===== src/rtl/uart_pkg.sv =====
// Shared types and helpers for the UART receive path.
// Holds parity/FSM enums and the oversample divider calculation.
package uart_pkg;

  typedef enum logic [1:0] {
    PAR_NONE = 2'd0,
    PAR_ODD  = 2'd1,
    PAR_EVEN = 2'd2
  } parity_e;

  typedef enum logic [2:0] {
    IDLE       = 3'd0,
    START      = 3'd1,
    DATA       = 3'd2,
    PARITY     = 3'd3,
    STOP       = 3'd4,
    BREAK_WAIT = 3'd5
  } rx_state_e;

  // Clocks per oversample tick, rounded to nearest, never below 1.
  function automatic int uart_div(input int clk_mhz, input int baud, input int os);
    longint num;
    longint den;
    longint d;
    num = longint'(clk_mhz) * 64'd1000000;
    den = longint'(baud) * longint'(os);
    d   = (num + den / 2) / den;
    if (d < 1) d = 1;
    return int'(d);
  endfunction

endpackage


===== src/rtl/uart_sync_fifo.sv =====
// Small synchronous FIFO; head is shown combinationally from storage.
// A push into a full FIFO is accepted only when a pop happens in the same cycle.
module uart_sync_fifo #(
  parameter int WIDTH = 10,
  parameter int DEPTH = 4
) (
  input  logic                     clk,
  input  logic                     reset,
  input  logic                     push,
  input  logic [WIDTH-1:0]         push_data,
  input  logic                     pop,
  output logic                     full,
  output logic                     empty,
  output logic [$clog2(DEPTH):0]   count,
  output logic [WIDTH-1:0]         head
);
  localparam int AW = $clog2(DEPTH);
  localparam int CW = AW + 1;

  logic [WIDTH-1:0] r_mem [DEPTH];
  logic [AW-1:0]    r_wr;
  logic [AW-1:0]    r_rd;
  logic [CW-1:0]    r_count;
  logic             w_do_pop;
  logic             w_do_push;

  assign empty     = (r_count == '0);
  assign full      = (r_count == CW'(DEPTH));
  assign w_do_pop  = pop & ~empty;
  assign w_do_push = push & (~full | w_do_pop);
  assign count     = r_count;
  assign head      = r_mem[r_rd];

  always_ff @(posedge clk or posedge reset) begin
    if (reset) begin
      for (int i = 0; i < DEPTH; i++) r_mem[i] <= '0;
      r_wr    <= '0;
      r_rd    <= '0;
      r_count <= '0;
    end else begin
      if (w_do_push) begin
        r_mem[r_wr] <= push_data;
        r_wr        <= r_wr + 1'b1;
      end
      if (w_do_pop) r_rd <= r_rd + 1'b1;
      case ({w_do_push, w_do_pop})
        2'b10:   r_count <= r_count + 1'b1;
        2'b01:   r_count <= r_count - 1'b1;
        default: r_count <= r_count;
      endcase
    end
  end

endmodule


===== src/rtl/uart_rx_decoder.sv =====
// Oversampling UART receiver with majority-vote bit decisions, parity/frame/break
// detection and a small output FIFO behind a valid/ready interface.
module uart_rx_decoder
  import uart_pkg::*;
#(
  parameter int CLK_FREQ_MHZ = 27,
  parameter int BAUD_RATE    = 115200,
  parameter int OVERSAMPLE   = 16,
  parameter int DATA_BITS    = 8,
  parameter int PARITY       = 0,
  parameter int STOP_BITS    = 1,
  parameter int FIFO_DEPTH   = 4
) (
  input  logic                          clk,
  input  logic                          reset,
  input  logic                          uart_rx,
  output logic                          out_valid,
  input  logic                          out_ready,
  output logic [DATA_BITS-1:0]          out_data,
  output logic                          out_frame_err,
  output logic                          out_parity_err,
  output logic                          overrun,
  output logic                          line_break,
  output logic [$clog2(FIFO_DEPTH):0]   fifo_count,
  output logic [2:0]                    dbg_state
);
  localparam int DIV = uart_div(CLK_FREQ_MHZ, BAUD_RATE, OVERSAMPLE);
  localparam int DW  = (DIV > 1) ? $clog2(DIV) : 1;
  localparam int OW  = $clog2(OVERSAMPLE);
  localparam int BW  = (DATA_BITS > 1) ? $clog2(DATA_BITS) : 1;
  localparam int FW  = DATA_BITS + 2;
  localparam logic [DW-1:0] DIV_LAST = DW'(DIV - 1);
  localparam logic [OW-1:0] OS_LAST  = OW'(OVERSAMPLE - 1);
  localparam logic [OW-1:0] OS_S0    = OW'(OVERSAMPLE / 2 - 1);
  localparam logic [OW-1:0] OS_S1    = OW'(OVERSAMPLE / 2);
  localparam logic [OW-1:0] OS_DEC   = OW'(OVERSAMPLE / 2 + 1);
  localparam logic [BW-1:0] BIT_LAST = BW'(DATA_BITS - 1);
  localparam bit            HAS_PAR  = (PARITY != int'(PAR_NONE));
  localparam logic          ODD_SENSE = (PARITY == int'(PAR_ODD));

  logic                 r_sync1, r_sync2, r_rx_d;
  logic [1:0]           r_samp;
  logic [DW-1:0]        r_div_cnt;
  logic [OW-1:0]        r_os_cnt;
  logic [BW-1:0]        r_bit_cnt;
  logic                 r_stop_cnt;
  logic [DATA_BITS-1:0] r_shift;
  logic                 r_par_bit;
  logic                 r_ferr;
  rx_state_e            r_state, w_next;

  logic                 w_fall, w_start, w_tick, w_dec, w_bit;
  logic                 w_last_stop, w_is_break, w_push, w_perr;
  logic                 w_pop, w_full, w_empty;
  logic [FW-1:0]        w_push_data, w_head;

  // Synchronizer and edge history idle high so reset release never looks like a start bit.
  always_ff @(posedge clk or posedge reset) begin
    if (reset) begin
      r_sync1 <= 1'b1;
      r_sync2 <= 1'b1;
      r_rx_d  <= 1'b1;
    end else begin
      r_sync1 <= uart_rx;
      r_sync2 <= r_sync1;
      r_rx_d  <= r_sync2;
    end
  end

  assign w_fall  = r_rx_d & ~r_sync2;
  assign w_start = (r_state == IDLE) & w_fall;
  assign w_tick  = (r_div_cnt == DIV_LAST);
  assign w_dec   = w_tick & (r_os_cnt == OS_DEC);
  assign w_bit   = (r_samp[1] & r_samp[0]) | (r_samp[1] & r_sync2) | (r_samp[0] & r_sync2);

  always_ff @(posedge clk or posedge reset) begin
    if (reset) begin
      r_div_cnt <= '0;
      r_os_cnt  <= '0;
      r_samp    <= 2'b11;
    end else begin
      if (w_start || w_tick) r_div_cnt <= '0;
      else                   r_div_cnt <= r_div_cnt + 1'b1;
      if (w_start)     r_os_cnt <= '0;
      else if (w_tick) r_os_cnt <= (r_os_cnt == OS_LAST) ? '0 : r_os_cnt + 1'b1;
      if (w_tick && (r_os_cnt == OS_S0 || r_os_cnt == OS_S1)) r_samp <= {r_samp[0], r_sync2};
    end
  end

  always_ff @(posedge clk or posedge reset) begin
    if (reset) r_state <= IDLE;
    else       r_state <= w_next;
  end

  always_comb begin
    w_next = r_state;
    case (r_state)
      IDLE:             if (w_fall) w_next = START;
      START:            if (w_dec) w_next = w_bit ? IDLE : DATA;
      DATA:             if (w_dec && r_bit_cnt == BIT_LAST) w_next = HAS_PAR ? uart_pkg::PARITY : STOP;
      uart_pkg::PARITY: if (w_dec) w_next = STOP;
      STOP: begin
        if (w_is_break)       w_next = BREAK_WAIT;
        else if (w_push)      w_next = IDLE;
      end
      BREAK_WAIT:       if (r_sync2) w_next = IDLE;
      default:          w_next = IDLE;
    endcase
  end

  // A break is recognised on the first stop bit and pushed immediately.
  always_comb begin
    w_last_stop = (STOP_BITS == 1) || r_stop_cnt;
    w_is_break  = 1'b0;
    w_push      = 1'b0;
    if (r_state == STOP && w_dec) begin
      w_is_break = ~r_stop_cnt & ~w_bit & (r_shift == '0) & (~HAS_PAR | ~r_par_bit);
      w_push     = w_last_stop | w_is_break;
    end
  end

  always_ff @(posedge clk or posedge reset) begin
    if (reset) begin
      r_bit_cnt  <= '0;
      r_stop_cnt <= 1'b0;
      r_shift    <= '0;
      r_par_bit  <= 1'b0;
      r_ferr     <= 1'b0;
    end else begin
      if (w_start) begin
        r_bit_cnt  <= '0;
        r_stop_cnt <= 1'b0;
        r_par_bit  <= 1'b0;
        r_ferr     <= 1'b0;
      end
      if (w_dec) begin
        case (r_state)
          DATA: begin
            r_shift   <= {w_bit, r_shift[DATA_BITS-1:1]};
            r_bit_cnt <= r_bit_cnt + 1'b1;
          end
          uart_pkg::PARITY: r_par_bit <= w_bit;
          STOP: begin
            r_stop_cnt <= 1'b1;
            r_ferr     <= r_ferr | ~w_bit;
          end
          default: ;
        endcase
      end
    end
  end

  assign w_perr      = HAS_PAR && (((^r_shift) ^ r_par_bit) != ODD_SENSE);
  assign w_push_data = {w_perr, r_ferr | ~w_bit, r_shift};
  assign w_pop       = out_valid & out_ready;

  uart_sync_fifo #(
    .WIDTH (FW),
    .DEPTH (FIFO_DEPTH)
  ) u_fifo (
    .clk       (clk),
    .reset     (reset),
    .push      (w_push),
    .push_data (w_push_data),
    .pop       (w_pop),
    .full      (w_full),
    .empty     (w_empty),
    .count     (fifo_count),
    .head      (w_head)
  );

  assign out_valid      = ~w_empty;
  assign out_data       = w_head[DATA_BITS-1:0];
  assign out_frame_err  = w_head[DATA_BITS];
  assign out_parity_err = w_head[DATA_BITS+1];
  assign overrun        = w_push & w_full & ~w_pop;
  assign line_break     = w_push & w_is_break;
  assign dbg_state      = r_state;

endmodule

===== config.mk =====
export PLATFORM = ihp-sg13g2
export DESIGN_NAME = uart_rx_decoder
export DESIGN_NICKNAME = d
export VERILOG_FILES = /design/src/rtl/uart_pkg.sv /design/src/rtl/uart_sync_fifo.sv /design/src/rtl/uart_rx_decoder.sv
export SDC_FILE = /design/constraint.sdc
export NUM_CORES = 1
export LEC_CHECK = 0
export ABC_CLOCK_PERIOD_IN_PS = 2700
export BUFFER_PORTS_ARGS = -buffer_cell sg13g2_buf_2
export CAP_MARGIN = 15
export CORE_UTILIZATION = 50
export CTS_BUF_LIST = sg13g2_buf_8
export DETAILED_ROUTE_END_ITERATION = 8
export PLACE_DENSITY = 0.82
export SLEW_MARGIN = 15
export SYNTH_ARGS = -nofsm -noshare
export SYNTH_HDL_FRONTEND = slang
export SYNTH_SLANG_ARGS = --single-unit

===== constraint.sdc =====
create_clock -name clk -period 2.7 [get_ports clk]
set_clock_uncertainty 0.2 [all_clocks]
set_input_delay 0.675 -clock clk [delete_from_list [all_inputs] [get_ports clk]]
set_output_delay 0.675 -clock clk [all_outputs]
set_load 0.01 [all_outputs]

* Word level (Yosys, flattened, before mapping)
Cells that the tools add are included.
** Word-level totals
- Word-level logic and storage cells :: 118
- Bits of input ports :: 4
- Bits in registers :: 76
** Operators by class
- Add/subtract/negate cells :: 7
- Reductions and logical operators :: 13
- Mux-type cells :: 31
- Order comparisons :: 3
- Bitwise logic cells :: 26
- Equality and inequality tests :: 20
** Operators by type and width (number)
- $bwmux W40 :: 1
- $mux W10 :: 3
- $mux W3 :: 10
- $bmux W10 S2 :: 1
- $demux W10 S2 :: 1
- $pmux W3 S6 :: 1
- $eq A4 B4 Y1 const B :: 4
- $mux W4 :: 4
- $and A1 B1 Y1 :: 14
- $eq A3 B3 Y1 const B :: 4
- $ne A2 B2 Y1 const B :: 5
- $add A4 B1 Y4 const B :: 2
- $logic_not A8 Y1 :: 1
- $mux W1 :: 8
- $add A3 B1 Y3 const B :: 2
- $eq A3 B2 Y1 const B :: 2
- $ge A3 B3 Y1 const B :: 2
- $logic_not A3 Y1 :: 2
- $not A1 Y1 :: 6
- $not A2 Y3 :: 2
- $pmux W3 S2 :: 1
- $reduce_and A6 Y1 :: 1
- $add A2 B1 Y2 const B :: 2
- $eq A4 B3 Y1 const B :: 1
- other kinds (12) :: 20

* Depth between registers and ports, before layout
Gate-level depths: netlist (run 1).
- Depth in word-level cells :: 9
- Mapped depth :: 6
- Depth with buffers taken out :: 5

* Cells and area by module
From an unflattened synthesis (run 1), not the netlist that was laid out.
** Unflattened totals
- Cell total of the unflattened synthesis :: 294
- Area total of the unflattened synthesis :: 6675.0 sq um
** By module, submodules not included
- uart_sync_fifo :: times used 1, area an instance 4046.1 sq um, cells an instance 147
- uart_rx_decoder :: times used 1, area an instance 2628.9 sq um, cells an instance 147

* Least setup slack after synthesis (run 1)
Ideal clock, no wire load.
- Path kind :: input-to-output
- Start point :: input port out_ready
- End point :: output port overrun
- Required time :: 1825 ps
- Stages on the path :: 3
- Path slack :: 641 ps
- Arrival time :: 1184 ps
- Path through :: buf_2 nor4_1 and2_1
** Between the ends
- Word-level cells in the longest chain between the ends :: 3
** RTL lines
- from (decl) :: line uart_rx_decoder.sv:18 : input logic out_ready,
- $and A1 B1 Y1 :: line uart_rx_decoder.sv:155 : assign w_pop = out_valid & out_ready;
- $not A1 Y1 :: line uart_rx_decoder.sv:176 : assign overrun = w_push & w_full & ~w_pop;
- $and A1 B1 Y1 :: line uart_rx_decoder.sv:176
- to (decl) :: line uart_rx_decoder.sv:22 : output logic overrun,
Every way passes these cells.

* Final worst setup path (run 1)
- Start point :: register r_os_cnt[0]
- End point :: output port overrun
** Between the ends
- Word-level cells in the longest chain between the ends :: 6
** RTL lines
- from (decl) :: line uart_rx_decoder.sv:44 : logic [OW-1:0] r_os_cnt;
- from (signal assigned) :: line uart_rx_decoder.sv:85 : else if (w_tick) r_os_cnt <= (r_os_cnt == OS_LAST) ? '0 : r_os_cnt + 1'b1;
- $eq A4 B4 Y1 :: line uart_rx_decoder.sv:73 : assign w_dec = w_tick & (r_os_cnt == OS_DEC);
- $and A1 B1 Y1 :: line uart_rx_decoder.sv:73
- $logic_and A1 B1 Y1 :: line uart_rx_decoder.sv:116 : if (r_state == STOP && w_dec) begin
- $mux W1 :: line uart_rx_decoder.sv:116
- $and A1 B1 Y1 (2 in series) :: line uart_rx_decoder.sv:176
Every way passes these cells.

==> impl_metrics.csv, run 1 <==
group,metric,value,unit
outcome,status,"complete, but fails checks",
outcome,violations,"max-fanout violations",
cts,insertion_delay,220,ps
pwr,peakVddDrop,2.071,mV
worst_setup_path,cp_slowest_stage_delay,250,ps
synth,synthCells,265,
global_route,grt_start_max_net_pins,17,
sta,maxSlewHeadroom,84.06,%
worst_setup_path,crit_chain,"and2_1 > nand4_1 > buf_1 > nor2_1 > buf_1 > and2_1 > buf_2",
sta,drv_fanout,1,
route,drc,0,
pwr,total_leakage_power,348.7,nW
global_route,grt_usage,6.201,%
synth,synth_xor_area_share,2.630,%
route,firstDrtPassIters,4,
floorplanning,floorplan.rows,28,
synth,synthesis.area,6071,um2
floorplanning,dieArea,21080,um2
pwr,p_per_area,355.0,nW/um2
sta,rsz0062_at_grt,"false",
global_route,grt_pass1_wl,14890,um
synth,yosys.cell_types.count,33,
synth,yosysSeqAreaShare,58.10,%
cts,cts_tree,"done",
cts,post-cts-setup-buffers,0,
floorplanning,initial_core_util,52.18,%
floorplanning,fp.dieH,145.2,um
synth,synth-compound-area-share,3.885,%
place,place.port_buffers,21,
sta,fin_crit_sh,82.17,%
synth,synth-seq-cells,72,
worst_setup_path,cp-end-kind,"output port",
route,vias_per_cell,6.731,
synth,synth_fp_nets,269,
finish,final_common_cell,"dfrbpq_1",
route,drtAntennaViolNets,0,
cts,numCtsBuffers,17,
synth,synthFlopType,"dfrbpq_1",
cts,clock-root-buffer,"buf_8",
sta,finalSetupViolCount,0,
min_path,worstHoldStart,"r_sync2",
synth,synthMuxAreaShare,19.70,%
finish,fin_area,6770,um2
finish,drive_gt1_share,13.27,%
flow_run,drv_cap,0,
global_route,grt_pass1_vias,2283,
sta,tightest_slew,399.6,ps
place,place_ws,507.6,ps
sta,final.min_clock_period,2219,ps
global_route,overflow,0,
worst_setup_path,r2r_start,"r_div_cnt[3]",
finish,nNetsFinal,322,
floorplanning,core-area,11630,um2
sta,hold_viol,0,
worst_setup_path,arrival,1340,ps
sta,fmax,0.4507,GHz
place,hpwl,6646,um
synth,ys.warnings.count,1,
worst_setup_path,cp_slowest_cell,"dfrbpq_1",
sta,slew_violations,0,
cts,cts.sinks,72,
route,drt_iter0_markers,122,
route,dr_total_vias,2181,
floorplanning,die_w,145.2,um
finish,final_cell_mix,"dfrbpq_1 (72), mux2_1 (47), buf_1 (25), buf_2 (22), nor2_1 (19)",
min_path,min_path_type,"register to register",
worst_setup_path,startpoint_type,"register",
sta,setup_ws,481.3,ps
cts,htreeDepth,4,
worst_setup_path,cp_max_fo,7,
cts,cts_buffer_depth,2,
place,placed_cell_area,6309,um2
finish,areaGrowthSynthToFinish,11.51,%
worst_setup_path,critPathBufInv,3,
synth,synth_comb_area_leader,"multiplexers",
floorplanning,tap_cells,0,
cts,cts_hold_buffers,1,
cts,cts_resized,0,
place,place_congestion,0.4680,
synth,post_synth_and_or_nand_nor_area_fraction,12.40,%
worst_setup_path,cp_top_family,"simple AND/OR/NAND/NOR gates",
synth,syn_avg_cell_area,22.91,um2
global_route,antenna_found_initial,0,
finish,diodes,0,
floorplanning,ios,23,
route,drt_wl_total,9020,um
worst_setup_path,cp.required,1820,ps
cts,clk_pin_slew,30,ps
worst_setup_path,path_class,"register to output port",
sta,finalSetupTns,0,ps
worst_setup_path,startpoint,"r_os_cnt[0]",
route,wl_per_cell,27.84,um
worst paths after layout:
| check | end | slack [ps] | depth (start not counted) |
|---|---|---|---|
| min | r_rx_d | 70 | 0 |
| min reg2reg | r_rx_d | 70 | 0 |
| max in group asynchronous | u_fifo.r_mem[6] | 1220 | 4 |
| min in group asynchronous | r_div_cnt[2] | 580 | 2 |
| max reg2reg | u_fifo.r_mem[22] | 850 | 6 |
| max | overrun | 480 | 7 |
logic make-up after synthesis:
family	count (synthesis)
and+or+nand+nor	79
buffers and inverters	23
muxes	56
other	1
AOI/OAI and AO/OA	23
xor gates and xnor gates	11
DFF	72
per-layer routing:
layer / up-vias / part of all wire, % / routed length [um] / global-route usage, %
Metal1: 1123 / - / - / -
Metal2: 1010 / 55 / 5006 / 16.33
Metal3: 46 / 42 / 3754 / 9.348
Metal4: 2 / 2.7 / 245 / 0
Metal5: - / 0.17 / 15 / 0
power by group:
part	internal, mW	total, mW	switching [mW]
Clock	0.466	0.745	0.279
Combinational	0.0656	0.124	0.0579
Sequential	1.50	1.53	0.0307
Total	2.04	2.40	0.368
cell type report:
type	count	area [um2]
tie	1	7.258
clock inverter	8	43.55
timing repair buffer	48	397.4
multi-input combinational	169	2344
clock buffer	17	401.0
fill	571	4864
sequential	72	3527
inverter	9	48.99
stage by stage:
stage / cells / hold WS (ps) / total power, mW / utilization (%)
global route: 324 / 82.63 / 2.470 / 58.19
global placement: 298 / -15.57 / 1.664 / 54.23
CTS: 324 / 69.23 / 2.417 / 58.19
detailed placement: 298 / -11.22 / 1.670 / 54.23
finish: 324 / 68.11 / 2.403 / 58.19
floorplan: 265 / -16.42 / 1.642 / -
synthesized netlist by cell type, drive strengths merged, types with 4 or more instances:
| cell | instances | area (um2) |
|---|---|---|
| a21oi | 12 | 108.9 |
| mux4 | 9 | 342.9 |
| nor2b | 4 | 39.92 |
| inv | 9 | 48.99 |
| buf | 14 | 143.3 |
| nor2 | 19 | 137.9 |
| nor4 | 6 | 87.09 |
| nand3 | 10 | 90.72 |
| nand2 | 9 | 65.32 |
| mux2 | 47 | 852.8 |
| o21ai | 5 | 45.36 |
| xnor2 | 8 | 116.1 |
| dfrbpq | 72 | 3527 |
| and2 | 9 | 83.46 |
state kept, by name (all words and copies together), names as in the netlist:
register and flops:
r_os_cnt 4, r_bit_cnt 3, r_rx_d 1, r_shift 8, dbg_state 3, r_stop_cnt 1
u_fifo.r_wr 2, r_sync1 1, r_samp 2, r_sync2 1, u_fifo.r_rd 2, u_fifo.r_mem 36
r_div_cnt 4, r_ferr 1, u_fifo.count 3
Note: power is estimated with default switching activity, not from simulation.
==> run 2, diff against run 1 <==
--- a/config.mk
+++ b/config.mk
@@ -5,13 +5,13 @@
 export SDC_FILE = /design/constraint.sdc
 export NUM_CORES = 1
 export LEC_CHECK = 0
-export ABC_CLOCK_PERIOD_IN_PS = 2700
+export ABC_CLOCK_PERIOD_IN_PS = 2000
 export BUFFER_PORTS_ARGS = -buffer_cell sg13g2_buf_2
 export CAP_MARGIN = 15
 export CORE_UTILIZATION = 50
 export CTS_BUF_LIST = sg13g2_buf_8
 export DETAILED_ROUTE_END_ITERATION = 8
-export PLACE_DENSITY = 0.82
+export PLACE_DENSITY = 0.85
 export SLEW_MARGIN = 15
 export SYNTH_ARGS = -nofsm -noshare
 export SYNTH_HDL_FRONTEND = slang
==> constraint.sdc (replaced) <==
create_clock -name clk -period 2 [get_ports clk]
set_clock_uncertainty 0.2 [all_clocks]
set_input_delay 0.5 -clock clk [delete_from_list [all_inputs] [get_ports clk]]
set_output_delay 0.5 -clock clk [all_outputs]
set_load 0.01 [all_outputs]
==> impl_metrics.csv, run 2 (same netlist as run 1, synthesis figures left out) <==
group,metric,value,unit
worst_setup_path,regToRegSetupSlack,230,ps
global_route,antenna_found_initial,0,
pwr,peakVddDrop,5.386,mV
global_route,grt_pass1_vias,2304,
cts,post-cts-setup-buffers,0,
global_route,overflow,0,
sta,rsz0062_at_grt,"false",
worst_setup_path,startpoint_type,"register",
cts,numCtsBuffers,17,
worst_setup_path,crit_top_cell,"and4_1",
worst_setup_path,arrival,1180,ps
floorplanning,floorplan.rows,28,
pwr,finalPower,3.261,mW
finish,reg_top3,"u_fifo.r_mem (36), r_shift (8)",
global_route,grt_start_max_net_pins,17,
floorplanning,die_w,145.2,um
finish,areaGrowthSynthToFinish,11.95,%
route,dr_total_vias,2097,
sta,hold_viol,0,
global_route,grt_usage,6.177,%
sta,fmax,0.5318,GHz
route,drt_iter0_markers,138,
sta,slew_violations,0,
sta,drv_fanout,1,
finish,final_common_cell,"dfrbpq_1",
cts,clock-root-buffer,"buf_8",
worst_setup_path,cp_max_fo,7,
place,place.port_buffers,21,
worst_setup_path,critPathBufInv,1,
sta,finalSetupTns,0,ps
floorplanning,ios,23,
min_path,min_path_type,"register to register",
floorplanning,dieArea,21080,um2
worst_setup_path,path_class,"register to output port",
sta,setup_ws,119.5,ps
sta,finalSetupViolCount,0,
floorplanning,tap_cells,0,
sta,maxSlewHeadroom,83.82,%
pwr,p_per_area,479.8,nW/um2
worst_setup_path,cp-end-kind,"output port",
outcome,violations,"max-fanout violations",
finish,nNetsFinal,321,
cts,insertion_delay,230,ps
finish,diodes,0,
place,place_congestion,0.4670,
place,place_ws,12.60,ps
flow_run,drv_cap,0,
finish,final_cell_count_no_fill,323,
cts,htreeDepth,4,
floorplanning,core-area,11630,um2
route,vias_per_cell,6.492,
cts,cts_tree,"done",
worst_setup_path,crit_chain,"and2_1 > and4_1 > and4_1 > buf_2",
cts,cts_buffer_depth,2,
worst_setup_path,cp_slowest_cell,"and4_1",
sta,final.min_clock_period,1880,ps
route,drt_wl_total,8974,um
route,firstDrtPassIters,4,
worst_setup_path,cp_top_family,"simple AND/OR/NAND/NOR gates",
finish,final_cell_mix,"dfrbpq_1 (72), mux2_1 (47), buf_2 (25), buf_1 (20), nor2_1 (19)",
floorplanning,initial_core_util,52.18,%
pwr,total_leakage_power,345.3,nW
global_route,grt_pass1_wl,14670,um
finish,largest_reg_flops,36,
sta,fin_crit_sh,94.02,%
finish,fillers,572,
cts,cts.sinks,72,
finish,largest_register,"u_fifo.r_mem",
floorplanning,fp.dieH,145.2,um
sta,tightest_slew,405.7,ps
cts,clk_pin_slew,30,ps
route,drc,0,
place,place_inst,297,
worst_setup_path,cp_slowest_stage_delay,270,ps
finish,drive_gt1_share,15.17,%
worst_setup_path,cp.required,1300,ps
route,drtAntennaViolNets,0,
outcome,status,"complete, but fails checks",
route,wl_per_cell,27.78,um
place,hpwl,6417,um
run 2: cell count changes in the layout (fill, tap and decap cells not counted), sizes merged:
| cell | before | now |
|---|---|---|
| buf | 64 | 63 |
run 2: power by group:
| part | internal (mW) | switching [mW] | total, mW |
|---|---|---|---|
| Clock | 0.629 | 0.390 | 1.02 |
| Sequential | 2.03 | 0.0440 | 2.07 |
| Combinational | 0.0886 | 0.0795 | 0.168 |
run 2: stage by stage:
stage | instance area, um2 | hold slack (ps) | utilization (%)
after global placement | 6325 | -14.35 | 54.37
after floorplan | 6073 | -16.42 | -
final | 6797 | 76.82 | 58.42
after global routing | 6797 | 98.77 | 58.42
after CTS | 6786 | 73.95 | 58.33
after detailed placement | 6325 | -12.32 | 54.37
run 2: repair_timing:
item,CTS,global route
hold buffers,1,0
gates resized for setup,0,1
setup endpoints to repair,0,1
endpoints found under the hold margin,1,0
run 2: final cells by class:
type / instances / area [um2] / area share (%)
inverters: 9 / 50.80 / 0.7475
flip-flops and latches: 72 / 3527 / 51.90
multi-input cells: 169 / 2355 / 34.65
clock inverters: 8 / 43.55 / 0.6407
clock buffers: 17 / 401.0 / 5.900
tie cells: 1 / 7.258 / 0.1068
repair buffers: 47 / 411.9 / 6.060
run 2: path summary, 6_finish.rpt:
check,start,endpoint,cells after the start
setup / recovery,r_os_cnt[0],line_break,4
hold / removal,r_sync2,r_rx_d,0
hold reg to reg,r_sync2,r_rx_d,0
min in group asynchronous,reset,r_bit_cnt[2],3
max in group asynchronous,reset,u_fifo.r_rd[1],4
setup reg to reg,r_div_cnt[3],u_fifo.r_mem[2],6
run 2: routing by layer:
metal   vias up  routed length (um)  global-route usage, %
Metal5        -                   0                      0
Metal4        0                 105                      0
Metal3       29                3972                  10.14
Metal2      951                4896                  15.17
Metal1     1117                   -                      -
run 2: worst register-to-register path, stage delays in order (launching register included):
cell,delay (ps)
dfrbpq_1,200
nor2b_2,150
nand3_1,220
nor4_2,280
nand3_1,180
buf_1,240
mux2_1,180
==> run 3, diff against run 2 <==
--- a/config.mk
+++ b/config.mk
@@ -9,10 +9,10 @@
 export BUFFER_PORTS_ARGS = -buffer_cell sg13g2_buf_2
 export CAP_MARGIN = 15
 export CORE_UTILIZATION = 50
-export CTS_BUF_LIST = sg13g2_buf_8
 export DETAILED_ROUTE_END_ITERATION = 8
 export PLACE_DENSITY = 0.85
 export SLEW_MARGIN = 15
 export SYNTH_ARGS = -nofsm -noshare
 export SYNTH_HDL_FRONTEND = slang
+export SYNTH_HIERARCHICAL = 1
 export SYNTH_SLANG_ARGS = --single-unit
==> impl_metrics.csv, run 3 <==
group,metric,value,unit
outcome,status,"complete, but fails checks",
outcome,violations,"max-fanout violations",
synth,synth-seq-cells,76,
synth,syn_avg_cell_area,22.70,um2
min_path,min_path_type,"register to register",
finish,reg_top3,"u_fifo/r_mem (40), r_shift (8)",
finish,nNetsFinal,365,
sta,finalSetupTns,0,ps
sta,slew_violations,0,
cts,insertion_delay,340,ps
floorplanning,ios,23,
route,drt_iter0_markers,129,
worst_setup_path,r2r.worst_path.cells,10,
route,vias_per_cell,6.270,
finish,drive_gt1_share,17.36,%
synth,synthFlopType,"dfrbpq_1",
sta,drv_fanout,1,
flow_run,drv_cap,0,
sta,rsz0062_at_grt,"true",
sta,tightest_slew,320.3,ps
route,drc,0,
route,wl_per_cell,26.67,um
worst_setup_path,cp-end-kind,"output port",
finish,largest_reg_flops,40,
sta,fin_crit_sh,98.09,%
finish,fillers,645,
sta,setup_ws,38.23,ps
floorplanning,tap_cells,0,
synth,synthTopCellsByArea,"dfrbpq_1 (56%), mux2_1 (14%), mux4_1 (5.7%)",
synth,synth_top_area_share,55.78,%
route,firstDrtPassIters,4,
pwr,total_leakage_power,406.8,nW
global_route,grt_pass1_wl,15660,um
global_route,grt_pass1_vias,2384,
synth,yosysSeqAreaShare,55.78,%
worst_setup_path,path_class,"register to output port",
floorplanning,fp.dieH,150.5,um
synth,synth_top_cell_by_area,"dfrbpq_1",
floorplanning,floorplan.rows,30,
floorplanning,core-area,13060,um2
cts,cts_buffer_depth,2,
worst_setup_path,cp_max_fo,5,
pwr,peakVddDrop,5.510,mV
global_route,grt_util_metal3,9.249,%
min_path,worstHoldStart,"r_sync2",
worst_setup_path,r2r_start,"r_div_cnt[1]",
place,hpwl,6995,um
cts,clock-root-buffer,"buf_4",
sta,fmax,0.5097,GHz
finish,diodes,0,
global_route,overflow,0,
worst_setup_path,arrival,1260,ps
synth,synthesis.area,6675,um2
worst_setup_path,regToRegSetupSlack,140,ps
global_route,use_metal2,16.45,%
place,place_ws,158.1,ps
synth,synthTopCellsByCount,"dfrbpq_1 (76), mux2_1 (51), nor2_1 (20)",
finish,largest_register,"u_fifo/r_mem",
finish,final_common_cell,"dfrbpq_1",
sta,finalSetupViolCount,0,
sta,timing.hold.ws,59.65,ps
finish,fin_area,7366,um2
worst_setup_path,startpoint_type,"register",
place,placed_cell_area,6828,um2
worst_setup_path,cp.required,1300,ps
floorplanning,dieArea,22660,um2
global_route,metal4_usage,0,%
floorplanning,die_w,150.5,um
synth,synthCells,294,
synth,ys.warnings.count,4,
synth,yosysMostFrequentCell,"dfrbpq_1",
pwr,p_per_area,538.4,nW/um2
min_path,min_to,"r_rx_d",
route,dr_total_vias,2276,
cts,clk_pin_slew,30,ps
sta,maxSlewHeadroom,87.22,%
finish,final_cell_mix,"dfrbpq_1 (73), mux2_1 (51), buf_2 (28), buf_1 (25)",
global_route,grt_start_max_net_pins,17,
synth,yosys.cell_types.count,36,
global_route,antenna_found_initial,0,
finish,areaGrowthSynthToFinish,10.36,%
route,drtAntennaViolNets,0,
sta,hold_viol,0,
min_path,min_path_cells,0,
cts,numCtsBuffers,17,
sta,final.min_clock_period,1962,ps
worst_setup_path,worst_r2r_endpoint,"u_fifo/r_mem[6]",
place,place_congestion,0.4631,
cts,cts_tree,"done",
route,drt_wl_total,9682,um
global_route,grt_usage,6.220,%
cts,cts.sinks,76,
global_route,top_usage_layer,"Metal2",
pwr,finalPower,3.966,mW
floorplanning,initial_core_util,51.10,%
cts,htreeDepth,4,
place,place.port_buffers,22,
[run 3: cell types whose count changed in the layout (fill, tap and decap cells not counted), moves of 4 or more]
cell,previous run,this run
buf_4,0,5
o21ai_1,5,9
a21oi_1,12,8
nand2_1,9,13
mux2_1,47,51
buf_1,20,25
nand2b_1,3,7
a22oi_1,0,4
[run 3: logic make-up after synthesis]
| kind of cell | synth area share [%] |
|---|---|
| AOI/OAI and AO/OA | 4.184 |
| xor gates and xnor gates | 2.827 |
| buffers and inverters | 5.735 |
| DFF | 55.78 |
| muxes | 19.57 |
| other | 0.1087 |
| and+or+nand+nor | 11.80 |
[run 3: cell type report]
class                   instances  area (um2)  area share (%)
clock inverters                 4       21.77          0.2956
repair buffers                 59       533.4           7.241
flip-flops and latches         76        3729           50.62
tie cells                       4       29.03          0.3941
clock buffers                  17       391.9           5.320
inverters                      15       81.65           1.108
multi-input cells             188        2580           35.02
[run 3: through the flow]
stage	instances	utilization (%)
floorplan	297	-
global placement	331	52.26
detailed placement	331	52.26
CTS	356	55.89
global route	363	56.39
finish	363	56.39
[run 3: what timing repair did]
item / in CTS / in global routing
pin swaps: 1 / 3
endpoints found under the setup margin: 2 / 4
hold endpoints to repair: 1 / 0
setup buffers: 3 / 7
hold buffers: 1 / 0
gates resized for setup: 5 / 4
[run 3: layer usage]
layer	wire length, um	share of wire, %
Metal5	0	0
Metal4	84	0.87
Metal3	3917	40
Metal2	5680	59
[run 3: worst max path at each step]
stage / from / to / slack [ps] / depth (start not counted)
CTS: r_div_cnt[3] / overrun / 10 / 5
global placement: r_div_cnt[1] / overrun / 120 / 5
floorplan: reset / u_fifo/count[0] / 270 / 1
global route: r_div_cnt[2] / line_break / -60 / 5
finish: r_div_cnt[1] / line_break / 40 / 5
detailed placement: out_ready / u_fifo/r_mem[37] / 160 / 7
[run 3: worst max-delay path, cell delays in order (launching register included)]
cell and delay (ps):
dfrbpq_2 200, and3_2 160, nand4_1 140, buf_4 120, nor4_2 160, buf_2 130
[run 3: report_power, final]
group          switching [mW]  total, mW  internal (mW)
Clock                   0.387      0.996          0.609
Combinational           0.277      0.666          0.389
Sequential              0.104       2.30           2.20
